## src/rtl/reorder_buffer.sv

```systemverilog
// reorder_buffer: in-order completion tracker between rename/dispatch and the RAT.
//   Allocates up to MACHINE_WIDTH entries per cycle in program order and returns their ROB
//   addresses. It records writeback completion and retires up to RELEASE_PORTS completed head
//   entries per cycle through a registered retire interface.
// Ports:
//   clk, reset        clock; synchronous active-high reset
//   flush             discard every entry (overrides alloc, writeback and retire)
//   alloc_valid/dst   per-lane allocate request and destination arch reg (0 = none)
//   alloc_ready       allocation accepted this cycle (pre-retire occupancy based)
//   rob_addr_new      combinational ROB address per allocate lane
//   wb_valid/rob_addr writeback completion strobes
//   retire_valid/id/preg  registered retire lanes (valid, arch dst, ROB address)
//   empty             no live entries
// Optional feature macro ROB_EXCEPTION_EN adds wb_exc, exc_valid and exc_rob_addr. An excepting
//   head entry blocks retirement and raises a single exc_valid pulse until flush or reset.
module reorder_buffer #(
    parameter int unsigned ROB_DEPTH     = 16,
    parameter int unsigned MACHINE_WIDTH = 2,
    parameter int unsigned RELEASE_PORTS = 2,
    parameter int unsigned WB_PORTS      = 2,
    parameter int unsigned AREG_W        = 5,
    parameter int unsigned AW            = $clog2(ROB_DEPTH)
) (
    input  logic                            clk,
    input  logic                            reset,
    input  logic                            flush,
    input  logic [MACHINE_WIDTH-1:0]        alloc_valid,
    input  logic [MACHINE_WIDTH*AREG_W-1:0] alloc_dst,
    output logic                            alloc_ready,
    output logic [MACHINE_WIDTH*AW-1:0]     rob_addr_new,
    input  logic [WB_PORTS-1:0]             wb_valid,
    input  logic [WB_PORTS*AW-1:0]          wb_rob_addr,
`ifdef ROB_EXCEPTION_EN
    input  logic [WB_PORTS-1:0]             wb_exc,
    output logic                            exc_valid,
    output logic [AW-1:0]                   exc_rob_addr,
`endif
    output logic [RELEASE_PORTS-1:0]        retire_valid,
    output logic [RELEASE_PORTS*AREG_W-1:0] retire_id,
    output logic [RELEASE_PORTS*AW-1:0]     retire_preg,
    output logic                            empty
);

    localparam logic [AW:0] ALLOC_LIMIT = (AW+1)'(ROB_DEPTH - MACHINE_WIDTH);

    logic [ROB_DEPTH-1:0]            valid_q, valid_d;
    logic [ROB_DEPTH-1:0]            complete_q, complete_d;
    logic [AREG_W-1:0]               dst_q [ROB_DEPTH];
    logic [AREG_W-1:0]               dst_d [ROB_DEPTH];
    logic [AW-1:0]                   head_q, head_d, tail_q, tail_d;
    logic [AW:0]                     count_q, count_d;
    logic [RELEASE_PORTS-1:0]        retire_valid_q, retire_valid_d;
    logic [RELEASE_PORTS*AREG_W-1:0] retire_id_q, retire_id_d;
    logic [RELEASE_PORTS*AW-1:0]     retire_preg_q, retire_preg_d;
    logic [AW:0]                     nalloc, nretire;
    logic [RELEASE_PORTS-1:0]        retire_go;
`ifdef ROB_EXCEPTION_EN
    logic [ROB_DEPTH-1:0]            exc_q, exc_d;
    logic                            blocked_q, blocked_d;
    logic                            exc_valid_q, exc_valid_d;
    logic [AW-1:0]                   exc_rob_addr_q, exc_rob_addr_d;
    logic                            exc_hit;
    logic [AW-1:0]                   exc_hit_addr;
`endif

    // Allocation: lanes may be sparse, so each lane's address skips only older valid lanes.
    always_comb begin
        alloc_ready = !flush && (count_q <= ALLOC_LIMIT);
        nalloc      = '0;
        for (int i = 0; i < MACHINE_WIDTH; i++) begin
            rob_addr_new[i*AW +: AW] = tail_q + nalloc[AW-1:0];
            nalloc = nalloc + (AW+1)'(alloc_valid[i]);
        end
    end

    // Retire selection: an in-order chain from head that stops at the first non-retirable entry.
    always_comb begin
        logic          chain;
        logic [AW-1:0] idx;
`ifdef ROB_EXCEPTION_EN
        chain        = !blocked_q;
        exc_hit      = 1'b0;
        exc_hit_addr = '0;
`else
        chain        = 1'b1;
`endif
        idx       = '0;
        nretire   = '0;
        retire_go = '0;
        for (int j = 0; j < RELEASE_PORTS; j++) begin
            idx = head_q + AW'(j);
`ifdef ROB_EXCEPTION_EN
            if (chain && valid_q[idx] && complete_q[idx] && !exc_q[idx]) begin
`else
            if (chain && valid_q[idx] && complete_q[idx]) begin
`endif
                retire_go[j] = 1'b1;
                nretire      = nretire + 1'b1;
            end else begin
`ifdef ROB_EXCEPTION_EN
                // Only the oldest unretired entry may raise the exception.
                if (chain && valid_q[idx] && complete_q[idx]) begin
                    exc_hit      = 1'b1;
                    exc_hit_addr = idx;
                end
`endif
                chain = 1'b0;
            end
        end
    end

    always_comb begin
        logic [AW-1:0] idx;
        idx            = '0;
        valid_d        = valid_q;
        complete_d     = complete_q;
        dst_d          = dst_q;
        head_d         = head_q + nretire[AW-1:0];
        tail_d         = tail_q;
        count_d        = count_q + (alloc_ready ? nalloc : '0) - nretire;
        retire_valid_d = retire_go;
        retire_id_d    = '0;
        retire_preg_d  = '0;
`ifdef ROB_EXCEPTION_EN
        exc_d          = exc_q;
        blocked_d      = blocked_q | exc_hit;
        exc_valid_d    = exc_hit;
        exc_rob_addr_d = exc_hit ? exc_hit_addr : exc_rob_addr_q;
`endif
        if (alloc_ready) begin
            for (int i = 0; i < MACHINE_WIDTH; i++) begin
                if (alloc_valid[i]) begin
                    idx             = rob_addr_new[i*AW +: AW];
                    valid_d[idx]    = 1'b1;
                    complete_d[idx] = 1'b0;
                    dst_d[idx]      = alloc_dst[i*AREG_W +: AREG_W];
`ifdef ROB_EXCEPTION_EN
                    exc_d[idx]      = 1'b0;
`endif
                end
            end
            tail_d = tail_q + nalloc[AW-1:0];
        end
        // Writebacks to free slots are dropped; valid_q excludes slots allocated this cycle.
        for (int k = 0; k < WB_PORTS; k++) begin
            idx = wb_rob_addr[k*AW +: AW];
            if (wb_valid[k] && valid_q[idx]) begin
                complete_d[idx] = 1'b1;
`ifdef ROB_EXCEPTION_EN
                exc_d[idx]      = exc_d[idx] | wb_exc[k];
`endif
            end
        end
        for (int j = 0; j < RELEASE_PORTS; j++) begin
            idx = head_q + AW'(j);
            retire_id_d[j*AREG_W +: AREG_W] = dst_q[idx];
            retire_preg_d[j*AW +: AW]       = idx;
            if (retire_go[j]) begin
                valid_d[idx] = 1'b0;
            end
        end
        if (flush) begin
            valid_d        = '0;
            complete_d     = '0;
            head_d         = '0;
            tail_d         = '0;
            count_d        = '0;
            retire_valid_d = '0;
`ifdef ROB_EXCEPTION_EN
            exc_d          = '0;
            blocked_d      = 1'b0;
            exc_valid_d    = 1'b0;
            exc_rob_addr_d = exc_rob_addr_q;
`endif
        end
    end

    always_ff @(posedge clk) begin
        if (reset) begin
            valid_q        <= '0;
            complete_q     <= '0;
            dst_q          <= '{default: '0};
            head_q         <= '0;
            tail_q         <= '0;
            count_q        <= '0;
            retire_valid_q <= '0;
            retire_id_q    <= '0;
            retire_preg_q  <= '0;
`ifdef ROB_EXCEPTION_EN
            exc_q          <= '0;
            blocked_q      <= 1'b0;
            exc_valid_q    <= 1'b0;
            exc_rob_addr_q <= '0;
`endif
        end else begin
            valid_q        <= valid_d;
            complete_q     <= complete_d;
            dst_q          <= dst_d;
            head_q         <= head_d;
            tail_q         <= tail_d;
            count_q        <= count_d;
            retire_valid_q <= retire_valid_d;
            retire_id_q    <= retire_id_d;
            retire_preg_q  <= retire_preg_d;
`ifdef ROB_EXCEPTION_EN
            exc_q          <= exc_d;
            blocked_q      <= blocked_d;
            exc_valid_q    <= exc_valid_d;
            exc_rob_addr_q <= exc_rob_addr_d;
`endif
        end
    end

    assign retire_valid = retire_valid_q;
    assign retire_id    = retire_id_q;
    assign retire_preg  = retire_preg_q;
    assign empty        = (count_q == '0);
`ifdef ROB_EXCEPTION_EN
    assign exc_valid    = exc_valid_q;
    assign exc_rob_addr = exc_rob_addr_q;
`endif

endmodule

```

## config.mk

```make
export PLATFORM = ihp-sg13g2
export DESIGN_NAME = reorder_buffer
export DESIGN_NICKNAME = d
export VERILOG_FILES = /design/src/rtl/reorder_buffer.sv
export SDC_FILE = /design/constraint.sdc
export NUM_CORES = 1
export LEC_CHECK = 0
export BUFFER_PORTS_ARGS = -buffer_cell sg13g2_buf_2
export CORE_MARGIN = 35
export CORE_UTILIZATION = 55
export CTS_CLUSTER_SIZE = 5
export DETAILED_ROUTE_END_ITERATION = 8
export GPL_ROUTABILITY_DRIVEN = 0
export PLACE_DENSITY_LB_ADDON = 0.05
export SLEW_MARGIN = 20
export SYNTH_ARGS = -nofsm -noshare
export SYNTH_HDL_FRONTEND = slang
export SYNTH_SLANG_ARGS = --single-unit
export TNS_END_PERCENT = 30
```

## constraint.sdc

```tcl
create_clock -name clk -period 3.1 [get_ports clk]
set_clock_uncertainty 0.05 [all_clocks]
set_input_delay 0.31 -clock clk [delete_from_list [all_inputs] [get_ports clk]]
set_output_delay 0.31 -clock clk [all_outputs]
set_load 0.02 [all_outputs]
```

### After elaboration in Yosys (flattened, before gate mapping)

Cells that the tools add are included.

| storage, ports and cells | value |
|---|---|
| register bits after elaboration | 145 |
| input bits | 25 |
| output and inout port bits | 30 |
| word-level logic and storage cells | 140 |

| operators by class | value |
|---|---|
| $add $sub $neg | 8 |
| order comparisons | 19 |
| multiplexer cells | 56 |
| bitwise gates (word level) | 16 |
| reductions and logical operators | 17 |

Operators with widths:

| kind | count |
|---|---|
| $mux 80 | 3 |
| $mux 16 | 12 |
| $bwmux 80 | 2 |
| $and 16x16->16 | 4 |
| $not 16->16 | 4 |
| $or 16x16->16 | 4 |
| $bmux 5 s4 | 2 |
| $demux 5 s4 | 2 |
| $mux 5 | 7 |
| $lt 4x5->1 const B | 6 |
| $bmux 1 s4 | 6 |
| $demux 1 s4 | 6 |
| $ge 4x1->1 const B | 6 |
| $ge 5x5->1 const B | 4 |
| $not 4->5 | 4 |
| $mux 1 | 15 |
| $logic_and 1x1->1 | 14 |
| $lt 5x1->1 const B | 2 |
| $add 5x1->5 const B | 1 |
| $add 5x2->5 | 1 |
| $le 5x4->1 const B | 1 |
| $logic_not 5->1 | 1 |
| $sub 5x5->5 | 1 |
| $add 4x1->4 | 1 |
| 7 further kinds | 7 |

### Logic depth before layout (Yosys ltp)

Gate-level depths: netlist (run 1).

| logic depth | value |
|---|---|
| depth after elaboration | 15 |
| gate-level depth with buffers | 14 |
| depth with buffers taken out | 9 |

### Least setup slack after synthesis (run 1)

No wires, ideal clock.

| timing | value |
|---|---|
| path type | reg2reg |
| start point | register head_q[0] |
| end point | register count_q[3] |
| setup time | 118 ps |
| arrival time | 1725 ps |
| data required time | 2932 ps |
| slack | 1207 ps |
| cell stages (with the launch flop) | 13 |
| path buffers | 4 |
| period minus slack after synthesis | 1893 ps |
| cells stage by stage | dfrbpq_1 > buf_16 > buf_2 > mux2_1 > a221oi_1 > a221oi_1 > buf_1 > nor2_2 > mux2_1 > a221oi_1 > buf_1 > mux2_1 > mux2_1 |

| between the ends | value |
|---|---|
| longest elaborated chain between the ends | 8 |
| elaborated cells on any way between the ends | 17 |
| those cells by class | add/sub: 3; mux: 11; reduce/logical: 3 |

RTL lines:

| item | RTL line | RTL |
|---|---|---|
| start, declared | 50 | `logic [AW-1:0] head_q, head_d, tail_q, tail_d;` |
| start signal, assigned | 183 | `head_q <= '0;` |
| start signal, assigned | 199 | `head_q <= head_d;` |
| branches (longest 6 deep; another with $add 5x1->5) | -- |  |
| $mux 5 * | 95 | `if (chain && valid_q[idx] && complete_q[idx]) begin` |
| $sub 5x5->5 * | 120 | `count_d = count_q + (alloc_ready ? nalloc : '0) - nretire;` |
| end signal, assigned | 201 | `count_q <= count_d;` |
| end, declared | 51 | `logic [AW:0] count_q, count_d;` |

Every way passes the cells marked *. The select of a mux whose other input is x is not followed.
A chain may end at the register's enable or synchronous reset.

### Worst setup path in the final report (run 1)

| timing | value |
|---|---|
| start point | register head_q[0] |
| end point | register count_q[4] |

Same word-level chain as after synthesis.

==> results.tsv, run 1 <==
stage	metric	value	unit
power	Tot Pwr	5.06	mW
floorplan	DIE AREA	62400	um2
layout	final core occ	0.661	
layout	Multi-input gate area	9390	um2
clocking	clock transition at the registers of the reported paths	0.03	ns
synthesis	Seq/Total Area, Yosys	0.399	
min_path	HP Start	reset	
synthesis	#FFs+latches synth	145	
status	failing checks	fanout limit	
min_path	Hold Path Class	input pin to flip-flop	
drt	vias	9506	
timing	minimum clock period	2.57	ns
global_route	largest net degree at the start of global routing	17	
worst_setup_path	R2R setup slack	0.53	ns
synthesis	Yosys cell types	38	
timing	Max Slew Vio Count	0	
drt	first-pass detailed-route iteration total	5	
clocking	Num CTS Buffers	49	
global_route	overall routing resource usage	0.0952	
worst_setup_path	worst-path fanout max	8	
drt	DR iter-0 viols	604	
worst_setup_path	worst r2r src	head_q[0]	
clocking	CTS max path bufs	3	
clocking	CTS tree	done	
power	P_leak	750	nW
layout	fillcell total	1645	
timing	Fmax	389	MHz
power	sw frac	0.171	
place	placed cell area	19000	um2
layout	share of cells above drive strength 1	0.0768	
clocking	postcts setup bufs	0	
clocking	Clock Tree Root	buf_8	
synthesis	Synth Warn #	1	
power	P_int	4.19	mW
timing	# setup viols final	0	
worst_setup_path	most used cell along the critical path	mux2_1	
power	share of power burned in registers	0.509	
synthesis	ys flop type	dfrbpq_1	
place	HPWL Detailed	35600	um
global_route	initial antenna violation count	0	
synthesis	Cells after Synth	1192	
timing	worst hold margin	0.101	ns
timing	Worst Tran Pin Value	0.592	ns
power	combinational power share	0.050	
worst_setup_path	critical path type	flip-flop to flip-flop	
timing	Slew HR	0.764	
drt	WL Metal2	19900	um
synthesis	Syn Area/Cell	14.9	um2
drt	ANT nets after route	0	
worst_setup_path	crit path max-delay cell type	a221oi_1	
job	max cap viols	0	
drt	Remaining DRCs	0	
global_route	GR Overflow Total	0	
layout	P&R area growth vs syn	16.0	%
clocking	Resize count post-CTS	0	
power	P per Cell Area	245	nW/um2
clocking	Clk Latency, worst-skew pair	0.38	ns
worst_setup_path	CP peak stage delay	0.34	ns
global_route	vias in the first global route	9411	
worst_setup_path	worst path bufs/invs	2	
worst_setup_path	CP required	3.30	ns
floorplan	core area	31200	um2
worst_setup_path	critical path arrival	2.77	ns
drt	drt total wl	45100	um
floorplan	Die W	250	um
power	clock network power share	0.441	
min_path	Hold Path Depth	2	
worst_setup_path	crit path capture type	flip-flop	
timing	RSZ-0062 raised after global routing	no	
min_path	Min-Delay Endpoint	dst_q[72]	
floorplan	Core Rows	46	
timing	Tcrit/Tclk final	0.829	
floorplan	die height	250	um
status	outcome	finished with violations	
clocking	clk sinks	145	
floorplan	num tapcells	0	
worst_setup_path	CP top delay family	compound AO/OA/AOI/OAI gates	
worst_setup_path	FF-to-FF End	count_q[4]	
timing	max-fanout violation count	1	
global_route	first-pass GRT wire length	67900	um
clocking	H-Tree Depth	5	
layout	Seq. cell area	7100	um2
floorplan	Initial Util	0.570	
worst_setup_path	crit start category	flip-flop	
drt	vias per inst	6.58	
layout	final instance area	20600	um2
drt	Routed wire per std cell	31.2	um
timing	setup total negative slack	0	ns
layout	Layout Nets	1457	
power	Max IR drop VDD	7650	uV
worst_setup_path	R2R depth	11	
floorplan	IO Pins	55	
drt	routed wl Metal4	2590	um
power	Psw	0.866	mW
worst_setup_path	CP Cell Sequence	buf_1 -> buf_1 -> mux2_1 -> a21oi_1 -> a221oi_1 -> a221oi_1 -> nor2_2 -> mux2_1 -> a221oi_1 -> mux2_1 -> mux2_1	
synthesis	Cell Area, Synth	17800	um2
place	Buffers on Ports	54	
drt	WL Metal3	22400	um
layout	number of antenna diodes	0	
timing	Fin. Hold Viols	0	
clocking	Post-CTS Hold Fix Bufs	0	
-- stage by stage --
stage / std cells / setup slack (ns)
floorplan: 1336 / 1.21
global placement: 1381 / 0.674
detailed placement: 1381 / 0.584
CTS: 1445 / 0.555
global route: 1445 / 0.390
finish: 1445 / 0.529
-- power by group through the flow --
stage | Clock, mW | Combinational, mW | Sequential, mW
after detailed placement | 0 | 0.244 | 2.60
after CTS | 2.24 | 0.245 | 2.58
after floorplan | 0 | 0.168 | 2.60
final | 2.23 | 0.252 | 2.58
after global placement | 0 | 0.244 | 2.60
after global routing | 2.33 | 0.276 | 2.58
-- cells by family after synthesis --
logic type      Yosys count  share of synthesized area
xor+xnor                 19                     0.0155
simple gates            476                      0.222
other cells               1                   0.000408
flops                   145                      0.399
compound gates          323                      0.180
buf+inv                 157                     0.0718
mux                      71                      0.111
-- final cells by class --
cell class              count  area share
clock buffers              49      0.0729
clock inverters            15     0.00396
inverters                  40      0.0109
multi-input cells         889       0.455
flip-flops and latches    145       0.344
tie cells                 145      0.0510
repair buffers            162      0.0617
-- cells in the mapped netlist (7+ instances only) --
| cell | instances | area share |
|---|---|---|
| nor2_1 | 194 | 0.079 |
| o21ai_1 | 189 | 0.096 |
| dfrbpq_1 | 145 | 0.40 |
| buf_1 | 99 | 0.040 |
| a21oi_1 | 76 | 0.039 |
| nor2b_1 | 59 | 0.030 |
| nand2_1 | 55 | 0.022 |
| nor3_1 | 53 | 0.027 |
| a221oi_1 | 42 | 0.034 |
| inv_1 | 38 | 0.012 |
| mux2_1 | 37 | 0.038 |
| mux4_1 | 34 | 0.073 |
| or2_1 | 28 | 0.014 |
| and2_1 | 24 | 0.012 |
| nand2b_1 | 21 | 0.011 |
| nand3_1 | 18 | 0.0092 |
| xnor2_1 | 18 | 0.015 |
| a22oi_1 | 11 | 0.0067 |
| buf_2 | 7 | 0.0036 |
-- cell usage in the layout (no fill, tap or decap), types with 2 or more instances in the layout --
cell / instances
a22oi_1: 11
nor3_1: 53
nand2_1: 55
and2_1: 24
o21ai_1: 189
inv_1: 53
buf_16: 16
or2_1: 28
nor2_1: 194
nand3_1: 18
tiehi: 145
buf_1: 108
buf_8: 33
nand2b_1: 21
nor2b_1: 59
and3_1: 4
or3_1: 3
dfrbpq_1: 145
a21oi_1: 76
xnor2_1: 18
mux4_1: 34
buf_2: 54
nand3b_1: 6
nor3_2: 2
a221oi_1: 42
a21o_1: 4
nor4_1: 4
mux2_1: 37
-- worst max-delay path by stage --
stage / start / endpoint / slack, ns / cells after the start
after global routing: head_q[0] / count_q[4] / 0.39 / 11
after CTS: head_q[0] / count_q[4] / 0.55 / 11
after floorplan: head_q[0] / count_q[3] / 1.21 / 12
after global placement: head_q[0] / count_q[3] / 0.67 / 11
after detailed placement: head_q[0] / count_q[4] / 0.58 / 11
final: head_q[0] / count_q[4] / 0.53 / 11
-- sequential cells by signal, summed over array words and instances, names as in the netlist --
name / flops
dst_q: 80
retire_preg: 8
tail_q: 4
head_q: 4
count_q: 5
valid_q: 16
retire_valid: 2
retire_id: 10
complete_q: 16
-- routing by layer --
layer,track usage,up-vias,part of all wire
Metal5,0.000832,-,0.0047
Metal4,0.000483,23,0.057
Metal3,0.169,414,0.50
Metal2,0.214,4438,0.44
Metal1,-,4631,-
(Power assumes the default switching activity.)
==> inputs of run 2 (changes only) <==
- clock period: 3.1 -> 2.3 ns (I/O delays scaled with it)
==> run 2 against run 1 <==
Effect of this change:
- the flow still finishes with violations (fanout limit)
- worst setup slack worse by 0.38 ns
- cell count up 2.5%
- count of clock-buffer cells in the layout stayed put
- global-route usage rose by 0.10 points
- maximum frequency increased by 20%
- utilization grew 0.96 points
- register-to-register slack got worse by 0.38 ns
- worst hold slack lost 0.024 ns
- via count barely moved
- total power is 35% higher
==> results.tsv, run 2 (synthesis results as in run 1) <==
stage	metric	value	unit
drt	DR iter-0 viols	649	
timing	Max Slew Vio Count	0	
worst_setup_path	CP required	2.50	ns
floorplan	Die W	250	um
global_route	GR Overflow Total	0	
worst_setup_path	worst r2r src	head_q[0]	
timing	Fin. Hold Viols	0	
timing	Tcrit/Tclk final	0.933	
worst_setup_path	crit path capture type	flip-flop	
drt	first-pass detailed-route iteration total	5	
power	share of power burned in registers	0.509	
status	failing checks	fanout limit	
drt	vias	9504	
status	outcome	finished with violations	
power	P_int	5.66	mW
worst_setup_path	critical path type	flip-flop to flip-flop	
clocking	Clk Latency, worst-skew pair	0.37	ns
floorplan	Core Rows	46	
clocking	H-Tree Depth	5	
power	Tot Pwr	6.83	mW
power	sw frac	0.171	
floorplan	Initial Util	0.570	
worst_setup_path	worst path bufs/invs	5	
drt	Remaining DRCs	0	
layout	Top Registers	dst_q x80, complete_q x16, valid_q x16	
min_path	HP Start	wb_rob_addr[7]	
layout	Layout Nets	1493	
clocking	clk sinks	145	
worst_setup_path	FF-to-FF End	count_q[4]	
layout	most frequent cells in the layout	nor2_1, o21ai_1, tiehi, dfrbpq_1, buf_1	
drt	ANT nets after route	0	
min_path	Min-Delay Endpoint	complete_q[12]	
clocking	clock transition at the registers of the reported paths	0.03	ns
timing	RSZ-0062 raised after global routing	no	
layout	final core occ	0.671	
clocking	Num CTS Buffers	49	
job	max cap viols	0	
layout	final non-filler cell total	1481	
layout	Largest register FFs	80	
floorplan	core area	31200	um2
place	HPWL Detailed	36300	um
power	P_leak	733	nW
min_path	Hold Path Depth	3	
worst_setup_path	R2R setup slack	0.15	ns
worst_setup_path	crit path max-delay cell type	a221oi_1	
global_route	vias in the first global route	9439	
worst_setup_path	crit start category	flip-flop	
timing	Fmax	466	MHz
timing	minimum clock period	2.15	ns
timing	setup total negative slack	0	ns
place	DP Worst Slack	0.0318	ns
timing	Worst Tran Pin Value	0.425	ns
global_route	largest net degree at the start of global routing	17	
worst_setup_path	most used cell along the critical path	mux2_1	
power	clock network power share	0.441	
layout	Biggest register	dst_q	
drt	vias per inst	6.42	
floorplan	num tapcells	0	
layout	number of antenna diodes	0	
worst_setup_path	CP top delay family	buffers and inverters	
worst_setup_path	worst-path fanout max	8	
worst_setup_path	critical path arrival	2.35	ns
timing	max-fanout violation count	1	
worst_setup_path	CP peak stage delay	0.26	ns
clocking	CTS max path bufs	3	
power	Psw	1.17	mW
floorplan	IO Pins	55	
min_path	Hold Path Class	input pin to flip-flop	
timing	fin worst setup slack	0.154	ns
floorplan	die height	250	um
worst_setup_path	R2R depth	12	
floorplan	DIE AREA	62400	um2
clocking	CTS tree	done	
global_route	first-pass GRT wire length	68300	um
layout	most common cell after layout, fill and taps aside	nor2_1	
timing	# setup viols final	0	
timing	Slew HR	0.831	
drt	Routed wire per std cell	30.8	um
power	P per Cell Area	326	nW/um2
power	combinational power share	0.050	
worst_setup_path	CP Cell Sequence	buf_1 -> inv_2 -> buf_2 -> o21ai_1 -> a221oi_1 -> buf_1 -> nor2_2 -> mux2_1 -> a221oi_1 -> buf_2 -> mux2_1 -> mux2_1	
power	Max IR drop VDD	7710	uV
layout	share of cells above drive strength 1	0.0810	
place	Buffers on Ports	54	
drt	drt total wl	45600	um
global_route	overall routing resource usage	0.0962	
clocking	Clock Tree Root	buf_8	
place	DP Cell Count	1414	
layout	P&R area growth vs syn	17.7	%
global_route	initial antenna violation count	0	
==> run 2: changes by cell type in the layout (fill, tap and decap cells not counted) <==
cell | before | now
buf_1 | 108 | 135
buf_2 | 54 | 61
buf_8 | 33 | 34
dfrbpq_1 | 145 | 144
dfrbpq_2 | 0 | 1
dlygate4sd3_1 | 0 | 1
==> run 2: cell type report <==
cell class,count,area [um2]
clock buffer,49,1500
multi-input combinational,889,9390
tie,145,1050
sequential,145,7110
clock inverter,15,81.6
inverter,40,225
timing repair buffer,198,1570
fill,1634,10300
==> run 2: worst reg2reg max path: cells and delay by family, from the launching register on <==
| family | cells | stage delay (ns) |
|---|---|---|
| AND/OR/NAND/NOR | 1 | 0.07 |
| flip-flops | 1 | 0.25 |
| buffers and inverters | 5 | 0.74 |
| AO/OA/AOI/OAI | 3 | 0.48 |
| multiplexers | 3 | 0.45 |
==> run 2: worst max-delay path by stage <==
stage / endpoint / from / cells after the start
CTS: count_q[4] / head_q[1] / 13
finish: count_q[4] / head_q[0] / 12
detailed placement: count_q[4] / head_q[1] / 12
global route: count_q[2] / head_q[0] / 13
global placement: count_q[4] / head_q[1] / 11
floorplan: count_q[3] / head_q[0] / 12
==> run 2: what timing repair did <==
| action | CTS | global route |
|---|---|---|
| hold buffers | 1 | 0 |
| gates cloned | 0 | 0 |
| endpoints found under the setup margin | 1 | 7 |
| pin swaps | 1 | 1 |
| resized for setup | 0 | 3 |
| endpoints found under the hold margin | 1 | 0 |
| setup buffers | 2 | 0 |
==> run 2: power by group through the flow <==
stage               registers (mW)  logic, mW  clock network, mW
floorplan                     3.50      0.226                  0
global route                  3.47      0.375               3.15
global placement              3.50      0.329                  0
detailed placement            3.50      0.331                  0
finish                        3.47      0.343               3.01
CTS                           3.47      0.335               3.03
==> run 2: stage by stage <==
stage               hold slack (ns)  area (um2)
detailed placement            0.250       19300
floorplan                     0.231       18800
global route                 0.0611       20900
global placement              0.239       19300
CTS                          0.0551       20900
finish                       0.0766       20900
==> run 2: per-layer routing <==
metal   global-route usage  wire [um]  share of wire  up-vias
Metal1                   -          -              -     4700
Metal4            0.000897       2270          0.050        7
Metal3               0.172      22500           0.49      389
Metal2               0.216      20800           0.46     4408
Metal5                   0         43        0.00094        -
==> inputs of run 3 (changes only) <==
- CORE_UTILIZATION: 55 -> 40
==> run 3 against run 2 <==
Effect of this change:
- the flow still finishes with violations (fanout limit)
- global-route usage shrank 1.4 points
- largest cell class unchanged
- utilization shrank 19 points
- maximum frequency shrank 0.16%
- sequential share of layout area shrank 0.18 points
==> results.tsv, run 3 (synthesis results as in run 1) <==
stage	metric	value	unit
worst_setup_path	crit start category	flip-flop	
min_path	Hold Path Class	input pin to flip-flop	
clocking	Resize count post-CTS	0	
place	Buffers on Ports	54	
power	P per Cell Area	327	nW/um2
worst_setup_path	critical path arrival	2.35	ns
min_path	HP Start	wb_rob_addr[7]	
drt	vias per inst	6.29	
floorplan	num tapcells	0	
place	HPWL Detailed	39900	um
power	Max IR drop VDD	10500	uV
floorplan	Die W	281	um
worst_setup_path	R2R setup slack	0.15	ns
power	sw frac	0.177	
layout	P&R area growth vs syn	18.3	%
clocking	Num CTS Buffers	49	
status	outcome	finished with violations	
timing	max-fanout violation count	1	
floorplan	core area	43800	um2
timing	RSZ-0062 raised after global routing	no	
clocking	clock transition at the registers of the reported paths	0.03	ns
floorplan	IO Pins	55	
worst_setup_path	worst-path fanout max	8	
worst_setup_path	R2R depth	13	
drt	drt total wl	50200	um
timing	Fmax	465	MHz
layout	Top Registers	dst_q x80, complete_q x16, valid_q x16	
layout	most frequent cells in the layout	nor2_1, o21ai_1, buf_1, dfrbpq_1, tiehi	
global_route	vias in the first global route	9625	
worst_setup_path	critical path type	flip-flop to flip-flop	
timing	Slew HR	0.812	
global_route	overall routing resource usage	0.0825	
floorplan	Initial Util	0.406	
layout	Layout Nets	1508	
clocking	Clk Latency, worst-skew pair	0.38	ns
timing	Max Slew Vio Count	0	
drt	Routed wire per std cell	33.6	um
clocking	CTS tree	done	
timing	minimum clock period	2.15	ns
power	combinational power share	0.051	
place	DP Worst Slack	-0.0299	ns
floorplan	Core Rows	55	
power	share of power burned in registers	0.505	
layout	number of antenna diodes	0	
global_route	largest net degree at the start of global routing	17	
timing	Tcrit/Tclk final	0.934	
drt	ANT nets after route	0	
worst_setup_path	CP required	2.51	ns
status	failing checks	fanout limit	
clocking	clk sinks	145	
min_path	Min-Delay Endpoint	complete_q[12]	
clocking	CTS max path bufs	3	
place	DP Cell Count	1426	
global_route	first-pass GRT wire length	74000	um
drt	vias	9408	
layout	most common cell after layout, fill and taps aside	nor2_1	
global_route	GR Overflow Total	0	
drt	Remaining DRCs	0	
timing	# setup viols final	0	
power	P_int	5.66	mW
layout	share of cells above drive strength 1	0.0802	
floorplan	die height	281	um
layout	Biggest register	dst_q	
layout	final non-filler cell total	1496	
timing	Worst Tran Pin Value	0.471	ns
clocking	H-Tree Depth	5	
min_path	Hold Path Depth	3	
drt	DR iter-0 viols	597	
global_route	initial antenna violation count	0	
clocking	Post-CTS Hold Fix Bufs	0	
worst_setup_path	FF-to-FF End	count_q[3]	
drt	first-pass detailed-route iteration total	6	
timing	fin worst setup slack	0.151	ns
timing	Fin. Hold Viols	0	
clocking	Clock Tree Root	buf_8	
worst_setup_path	worst r2r src	head_q[1]	
timing	worst hold margin	0.0734	ns
job	max cap viols	0	
power	P_leak	1500	nW
power	clock network power share	0.444	
power	Psw	1.22	mW
timing	setup total negative slack	0	ns
worst_setup_path	crit path capture type	flip-flop	
floorplan	DIE AREA	78900	um2
layout	Largest register FFs	80	
## run 3: changes by cell type in the layout (fill, tap and decap cells not counted), sizes merged
| cell | previous run | this run |
|---|---|---|
| dlygate4sd3 | 1 | 0 |
| buf | 246 | 262 |
## run 3: metrics by stage
step	util	power [mW]	cell area, um2
finish	0.480	6.88	21000
global route	0.480	7.08	21000
CTS	0.479	6.89	21000
detailed placement	0.443	3.84	19400
floorplan	-	3.73	18800
global placement	0.443	3.84	19400
## run 3: cell type report
cell class	count	area, um2
tie	145	1050
fill	2707	22800
inverter	40	225
multi-input combinational	889	9390
sequential	145	7100
timing repair buffer	213	1680
clock inverter	15	81.6
clock buffer	49	1500
## run 3: per-layer routing
| metal | wire [um] | track usage | up-vias |
|---|---|---|---|
| Metal5 | 0 | 0 | - |
| Metal4 | 1800 | 0.00101 | 0 |
| Metal3 | 25200 | 0.150 | 268 |
| Metal2 | 23300 | 0.182 | 4389 |
| Metal1 | - | - | 4751 |
## run 3: power groups by stage
stage | sequential [mW] | clock [mW] | combinational [mW]
6_report | 3.47 | 3.05 | 0.350
5_1_grt | 3.47 | 3.22 | 0.387
4_1_cts | 3.47 | 3.08 | 0.344
3_5_place_dp | 3.50 | 0 | 0.343
3_3_place_gp | 3.50 | 0 | 0.343
2_1_floorplan | 3.50 | 0 | 0.226
## run 3: worst max path at each step
stage / startpoint / endpoint / cells after the start / slack, ns
6_report: head_q[1] / count_q[3] / 13 / 0.15
2_1_floorplan: head_q[0] / count_q[3] / 12 / 0.41
3_3_place_gp: head_q[1] / count_q[3] / 10 / 0.01
3_5_place_dp: head_q[1] / count_q[3] / 10 / -0.03
4_1_cts: head_q[1] / count_q[3] / 10 / 0.06
5_1_grt: head_q[1] / count_q[3] / 11 / 0.02
## run 3: repair_timing
action	in CTS	in global routing
setup buffers	2	4
hold endpoints to repair	0	0
pin swaps	1	3
endpoints found under the setup margin	2	3
## run 3: worst max-delay path: stages (launching register included)
cell and delay, ns:
dfrbpq_1 0.25, buf_1 0.23, buf_1 0.14, nand3_1 0.09
a21o_1 0.13, a221oi_1 0.23, nor3_2 0.13, buf_1 0.12
o21ai_1 0.05, o21ai_1 0.06, a221oi_1 0.10, buf_2 0.14
mux2_1 0.17, mux2_1 0.13
